[src/rtl/rj_mem_ctrl.sv]
// rj_mem_ctrl: arbitrates the shared 16x16 coefficient/data memory between the
// serial loader (write), the filter engine (read) and a full clear sweep.
// The memory's level handshake is turned into single-cycle grant/valid/done pulses.
module rj_mem_ctrl #(
    parameter int ADDR_W  = 4,
    parameter int DATA_W  = 16,
    parameter int TIMEOUT = 15
) (
    input  logic              Sclk,
    input  logic              Reset_n,
    input  logic              clr_Req,
    input  logic              wr_Req,
    input  logic [ADDR_W-1:0] wr_Addr,
    input  logic [DATA_W-1:0] wr_Data,
    input  logic              rd_Req,
    input  logic [ADDR_W-1:0] rd_Addr,
    output logic              wr_Gnt,
    output logic              rd_Valid,
    output logic [DATA_W-1:0] rd_Data,
    output logic              clr_Done,
    output logic              busy,
    output logic              err,
    output logic              mem_start,
    output logic              mem_en,
    output logic              mem_cntrl_rst,
    output logic              mem_wr,
    output logic [ADDR_W-1:0] mem_wr_Addr,
    output logic [ADDR_W-1:0] mem_rd_Addr,
    output logic [DATA_W-1:0] mem_data_In,
    input  logic              mem_w_Done,
    input  logic              mem_data_Valid,
    input  logic [DATA_W-1:0] mem_data_Out
);

    typedef enum logic [2:0] {S_INIT, S_IDLE, S_ACCESS, S_RELEASE, S_CLR_NEXT} state_t;
    typedef enum logic [1:0] {OP_WR, OP_RD, OP_CLR} op_t;

    localparam logic [ADDR_W-1:0] LAST_ADDR = '1;
    localparam logic [ADDR_W-1:0] ADDR_ONE  = ADDR_W'(1);
    // Abort fires on the last permitted cycle so the handshake gets TIMEOUT cycles in a state.
    localparam logic [3:0]        TMO_LAST  = 4'(TIMEOUT - 1);

    state_t     state;
    op_t        op;
    logic       last_wr;    // 1: write was granted last, so a read wins the next tie
    logic [3:0] tmo_cnt;
    logic       ack;

    // Write and clear are acknowledged by w_Done, reads by data_Valid.
    assign ack = (op == OP_RD) ? mem_data_Valid : mem_w_Done;

    // Controller FSM; all outputs registered. Mode bits change only in IDLE/CLR_NEXT.
    always_ff @(posedge Sclk or negedge Reset_n) begin
        if (!Reset_n) begin
            state         <= S_INIT;
            op            <= OP_WR;
            last_wr       <= 1'b0;
            tmo_cnt       <= '0;
            wr_Gnt        <= 1'b0;
            rd_Valid      <= 1'b0;
            rd_Data       <= '0;
            clr_Done      <= 1'b0;
            busy          <= 1'b0;
            err           <= 1'b0;
            mem_start     <= 1'b0;
            mem_en        <= 1'b0;
            mem_cntrl_rst <= 1'b0;
            mem_wr        <= 1'b0;
            mem_wr_Addr   <= '0;
            mem_rd_Addr   <= '0;
            mem_data_In   <= '0;
        end else begin
            wr_Gnt    <= 1'b0;
            rd_Valid  <= 1'b0;
            clr_Done  <= 1'b0;
            mem_start <= 1'b0;
            case (state)
                S_INIT: begin
                    mem_start <= 1'b1;
                    busy      <= 1'b0;
                    state     <= S_IDLE;
                end
                S_IDLE: begin
                    tmo_cnt <= '0;
                    if (clr_Req) begin
                        op            <= OP_CLR;
                        mem_cntrl_rst <= 1'b1;
                        mem_wr        <= 1'b0;
                        mem_wr_Addr   <= '0;
                        mem_data_In   <= '0;
                        mem_en        <= 1'b1;
                        busy          <= 1'b1;
                        state         <= S_ACCESS;
                    end else if (wr_Req && (!rd_Req || !last_wr)) begin
                        op            <= OP_WR;
                        mem_cntrl_rst <= 1'b0;
                        mem_wr        <= 1'b1;
                        mem_wr_Addr   <= wr_Addr;
                        mem_data_In   <= wr_Data;
                        mem_en        <= 1'b1;
                        busy          <= 1'b1;
                        last_wr       <= 1'b1;
                        state         <= S_ACCESS;
                    end else if (rd_Req) begin
                        op            <= OP_RD;
                        mem_cntrl_rst <= 1'b0;
                        mem_wr        <= 1'b0;
                        mem_rd_Addr   <= rd_Addr;
                        mem_en        <= 1'b1;
                        busy          <= 1'b1;
                        last_wr       <= 1'b0;
                        state         <= S_ACCESS;
                    end else begin
                        // Park the mode bits once nothing is pending (also tidies up after an abort).
                        mem_cntrl_rst <= 1'b0;
                        mem_wr        <= 1'b0;
                    end
                end
                S_ACCESS: begin
                    if (ack) begin
                        if (op == OP_RD)
                            rd_Data <= mem_data_Out;
                        mem_en  <= 1'b0;
                        tmo_cnt <= '0;
                        state   <= S_RELEASE;
                    end else if (tmo_cnt == TMO_LAST) begin
                        err    <= 1'b1;
                        mem_en <= 1'b0;
                        busy   <= 1'b0;
                        state  <= S_IDLE;
                    end else begin
                        tmo_cnt <= tmo_cnt + 4'd1;
                    end
                end
                S_RELEASE: begin
                    if (!ack) begin
                        tmo_cnt <= '0;
                        if (op == OP_WR) begin
                            wr_Gnt <= 1'b1;
                            busy   <= 1'b0;
                            state  <= S_IDLE;
                        end else if (op == OP_RD) begin
                            rd_Valid <= 1'b1;
                            busy     <= 1'b0;
                            state    <= S_IDLE;
                        end else begin
                            // Done pulse is visible during the final CLR_NEXT cycle.
                            clr_Done <= (mem_wr_Addr == LAST_ADDR);
                            state    <= S_CLR_NEXT;
                        end
                    end else if (tmo_cnt == TMO_LAST) begin
                        err   <= 1'b1;
                        busy  <= 1'b0;
                        state <= S_IDLE;
                    end else begin
                        tmo_cnt <= tmo_cnt + 4'd1;
                    end
                end
                S_CLR_NEXT: begin
                    if (mem_wr_Addr == LAST_ADDR) begin
                        mem_cntrl_rst <= 1'b0;
                        busy          <= 1'b0;
                        state         <= S_IDLE;
                    end else begin
                        mem_wr_Addr <= mem_wr_Addr + ADDR_ONE;
                        mem_en      <= 1'b1;
                        state       <= S_ACCESS;
                    end
                end
                default: state <= S_INIT;
            endcase
        end
    end

endmodule

[config.mk]
export PLATFORM = ihp-sg13g2
export DESIGN_NAME = rj_mem_ctrl
export DESIGN_NICKNAME = d
export VERILOG_FILES = /design/src/rtl/rj_mem_ctrl.sv
export SDC_FILE = /design/constraint.sdc
export NUM_CORES = 1
export LEC_CHECK = 0
export BUFFER_PORTS_ARGS = -buffer_cell sg13g2_buf_2
export CAP_MARGIN = 20
export CORE_MARGIN = 35
export CORE_UTILIZATION = 50
export CTS_BUF_LIST = sg13g2_buf_4
export CTS_CLUSTER_DIAMETER = 60
export CTS_CLUSTER_SIZE = 6
export DETAILED_ROUTE_END_ITERATION = 6
export GPL_TIMING_DRIVEN = 0
export PLACE_DENSITY = 0.9
export SLEW_MARGIN = 20
export SYNTH_ARGS = -nofsm -noshare
export SYNTH_HDL_FRONTEND = slang
export SYNTH_SLANG_ARGS = --single-unit
[constraint.sdc]
create_clock -name Sclk -period 2.45 [get_ports Sclk]
set_clock_uncertainty 0.05 [all_clocks]
set_input_delay 0.735 -clock Sclk [delete_from_list [all_inputs] [get_ports Sclk]]
set_output_delay 0.735 -clock Sclk [all_outputs]
set_load 0.01 [all_outputs]
After elaboration in Yosys (flattened, before gate mapping) --
Cells that the tools add are included.
Storage, ports and cells: word-level logic and storage cells 120, output and inout port bits 49, input bits 47, register bits 59
Cells by class: bitwise gates (word level) 2, muxes and demuxes 60, $add $sub $neg 2, eq/ne operators 15, reduce and logical (&&, ||, !) cells 24
Operator list (count):
- 2-to-1 mux 1 bit | 33
- 2-to-1 mux 16 bit | 2
- 2-to-1 mux 3 bit | 8
- 2-to-1 mux 4 bit | 6
- one-hot mux 3 bit (5 select lines) | 1
- one-hot mux 4 bit (3 select lines) | 1
- AND reduction 3 bit | 4
- nonzero test 3 bit | 3
- adder 4 x 1 -> 4 bit, second input constant | 2
- == test 4 bit, second input constant | 2
- 2-to-1 mux 2 bit | 4
- inequality test 2 bit, second input constant | 4
- inequality test 4 bit, second input constant | 2
- one-hot mux 4 bit (2 select lines) | 1
- AND reduction 4 bit | 2
- nonzero test 2 bit | 4
- == test 3 x 2 -> 1 bit, second input constant | 2
- inequality test 3 bit, second input constant | 2
- AND reduction 2 bit | 3
- one-hot mux 1 bit (5 select lines) | 1
- AND reduction 5 bit | 1
- nonzero test 5 bit | 1
- one-hot mux 1 bit (2 select lines) | 2
- == test 3 x 1 -> 1 bit, second input constant | 1
- 9 further kinds | 11

Longest topological paths before layout --
depth in word-level cells 6, gate-level depth with buffers 8, mapped depth without buffers 5

Worst setup path after synthesis --
OpenSTA, ideal clock, no wires.
path kind input -> register, start point input mem_data_Valid, end point register rd_Data[0], stages 4, data arrival time 1.449 ns, setup time 0.122 ns, data required time 2.278 ns, buffers on the path 1, slack 0.829 ns, cell sequence inv_1 -> nor4_2 -> buf_8 -> mux2_1
Between the ends: word-level cells in the longest chain between the ends 2
Ends and longest elaborated chain:
- from (decl) | line 31 | input logic mem_data_Valid,
- 2-to-1 mux 1 bit | line 50 | assign ack = (op == OP_RD) ? mem_data_Valid : mem_w_Done;
- AND reduction 3 bit (no line)
- to (signal assigned) | line 122 | rd_Data <= mem_data_Out;
- to (decl) | line 19 | output logic [DATA_W-1:0] rd_Data,
Every way passes these cells. A chain may end at the register's enable or synchronous reset.

Worst setup path in the final report --
start point register state[2], end point register rd_Data[7]
Between the ends: word-level cells in the longest chain between the ends 2
Ends and longest elaborated chain:
- from (decl) | line 43 | state_t state;
- from (signal assigned) | line 55 | state <= S_INIT;
- from (signal assigned) | line 81 | state <= S_IDLE;
- from (signal assigned) | line 93 | state <= S_ACCESS;
- == test 3 x 2 -> 1 bit | line 77 | case (state)
- AND reduction 3 bit (no line)
Every way passes these cells.

==> impl_metrics.env <==
export IMPL_grt_pass1_wl_um=16700
export IMPL_cts_root_buffer="buf_4"
export IMPL_synthCells=233
export IMPL_fin_nets=414
export IMPL_vias_per_cell=5.78
export IMPL_cts_resized=0
export IMPL_synth_nets=280
export IMPL_drt_iter0_drc=102
export IMPL_crit_type="reg -> reg"
export IMPL_ys_types=33
export IMPL_die_h_um=168
export IMPL_initial_core_util_pct=51.8
export IMPL_fmax_mhz=560
export IMPL_cp_start_kind="register"
export IMPL_h_tree_depth=4
export IMPL_cts_tree="done"
export IMPL_antenna_left=0
export IMPL_dpl_cell_area_um2=5770
export IMPL_dp_hpwl_um=9510
export IMPL_max_slew_margin_pct=81.0
export IMPL_grt_pass1_vias=2249
export IMPL_numClockSinks=59
export IMPL_area_delta_synth_final_pct=26.9
export IMPL_min_path_type="reg -> reg"
export IMPL_finalSetupViolCount=0
export IMPL_power_density_nw_per_um2=578
export IMPL_die_w_um=168
export IMPL_final_cell_mix="buf_2, dfrbpq_1, inv_1"
export IMPL_clk_pin_slew_ns=0.04
export IMPL_fin_crit_sh_pct=72.8
export IMPL_final_common_cell="buf_2"
export IMPL_max_clock_path_buffers=2
export IMPL_synth_seq_cells=59
export IMPL_fin_crit_ns=1.78
export IMPL_drc=0
export IMPL_insertion_delay_ns=0.28
export IMPL_holdWs_ns=0.241
export IMPL_ys_seq_area_share_pct=60.6
export IMPL_finalWeightedCongestion=0.553
export IMPL_avgSynthCellArea_um2=20.5
export IMPL_required_ns=2.56
export IMPL_ys_warnings_count=1
export IMPL_coreArea_um2=9210
export IMPL_crit_arrival_ns=1.89
export IMPL_ctsHoldBuffers=0
export IMPL_finish_utilization_pct=65.7
export IMPL_dr_pass1_iters=4
export IMPL_post_cts_repair_setup_buffers=0
export IMPL_finalPower_mw=3.49
export IMPL_drv_slew=0
export IMPL_die_area_um2=28100
export IMPL_setup_tns_ns=0
export IMPL_drt_wirelength_per_cell_um=31.0
export IMPL_p_leak_nw=237
export IMPL_antenna_found_initial=0
export IMPL_n_tap_cell=0
export IMPL_cts_buffers=17
export IMPL_vdd_ir_drop_worst_uv=16700
export IMPL_io_buffers=95
export IMPL_grtUsageTotal_pct=5.50
export IMPL_maxCapViolCount=0
export IMPL_drv_fanout=1
export IMPL_violations="max-fanout violations"
export IMPL_overflow=0
export IMPL_rows=25
export IMPL_cp_max_fo=8
export IMPL_drive_gt1_share_pct=35.4
export IMPL_status="complete, but fails checks"
export IMPL_rsz0062_at_grt="no"
export IMPL_finalHoldViolCount=0
export IMPL_netlist_area_um2=4770
export IMPL_antenna_cells=0
export IMPL_end_kind="register"
export IMPL_wirelength_um=11500
export IMPL_dr_total_vias=2137
export IMPL_tightest_slew_ns=0.477
export IMPL_pin_count=96
export IMPL_grt_start_max_net_pins=17
export IMPL_postLayoutCellArea_um2=6050
==> worst max-delay path, cell delays in order, from the launching register on <==
cell	delay, ns
dfrbpq_1	0.22
buf_16	0.09
buf_1	0.17
inv_8	0.04
nand2_2	0.08
nor4_2	0.42
buf_8	0.18
buf_1	0.20
mux2_1	0.21
==> state kept, by name, indices dropped and copies added (netlist names), 2 cells and up <==
name,count
mem_wr_Addr,4
mem_rd_Addr,4
rd_Data,16
op,2
state,3
tmo_cnt,4
mem_data_In,16
==> synth_stat cells <==
library cell	instances	area (um2)
a21oi_1	7	63.5
or2_1	1	9.07
nand2_2	1	10.9
buf_16	2	90.7
nand4_1	2	21.8
nand3_1	6	54.4
nand2b_1	4	36.3
buf_1	2	14.5
o21ai_1	15	136
inv_1	21	114
nand2_1	16	116
or3_1	1	12.7
a221oi_1	2	29.0
a22oi_1	18	195
mux2_2	6	120
xnor2_1	3	43.5
nor2b_1	2	18.1
buf_2	5	45.4
and3_1	1	12.7
inv_8	1	18.1
buf_8	1	23.6
dfrbpq_1	59	2890
a21o_1	1	12.7
nor3_1	8	72.6
and2_1	3	27.2
xor2_1	3	43.5
nand3b_1	2	25.4
buf_4	1	14.5
mux2_1	17	308
nor4_2	1	21.8
nor4_1	1	10.9
nor2_1	19	138
nand2b_2	1	14.5
==> cell type report <==
class                      count  area (um2)
buffer                        11         189
sequential                    59        2890
clock inverter                 5        27.2
timing repair buffer         115        1010
multi-input combinational    141        1550
clock buffer                  17         247
fill                         454        3160
inverter                      22         132
==> power by group <==
group	total [mW]	internal (mW)	switching (mW)
Clock	0.477	0.257	0.220
Combinational	1.02	0.512	0.504
Sequential	2.00	1.85	0.155
Total	3.49	2.62	0.878
==> metrics by stage <==
step / setup WS (ns) / instances
floorplan: 0.829 / 233
global placement: 0.637 / 328
detailed placement: 0.374 / 348
CTS: 0.662 / 370
global route: 0.558 / 370
finish: 0.666 / 370
==> kinds of logic after synthesis <==
kind of cell	after synthesis	share of synthesized area [%]
AND/OR/NAND/NOR	69	12.6
buffers and inverters	33	6.74
XOR/XNOR	6	1.83
AO/OA/AOI/OAI	43	9.16
flip-flops	59	60.6
multiplexers	23	8.98
==> final timing paths <==
path | from | end | slack [ns] | depth (start not counted)
worst max-delay path | state[2]$_DFFE_PN0P_ | rd_Data[7]$_DFFE_PN0P_ | 0.67 | 8
worst min-delay path | err$_DFFE_PN0P_ | err$_DFFE_PN0P_ | 0.24 | 1
worst max register to register | state[2]$_DFFE_PN0P_ | rd_Data[7]$_DFFE_PN0P_ | 0.67 | 8
worst min register to register | err$_DFFE_PN0P_ | err$_DFFE_PN0P_ | 0.24 | 1
max in group asynchronous | Reset_n | mem_data_In[14]$_DFFE_PN0P_ | 1.06 | 4
min in group asynchronous | Reset_n | wr_Gnt$_DFF_PN0_ | 0.73 | 2
==> routing by layer <==
metal | vias up | global-route usage [%] | routed length [um]
Metal1 | 1122 | - | -
Metal2 | 974 | 13.3 | 6100
Metal5 | - | 0 | 24
Metal4 | 3 | 0 | 116
Metal3 | 38 | 9.08 | 5240
Note: power is estimated with default switching activity, not from simulation.
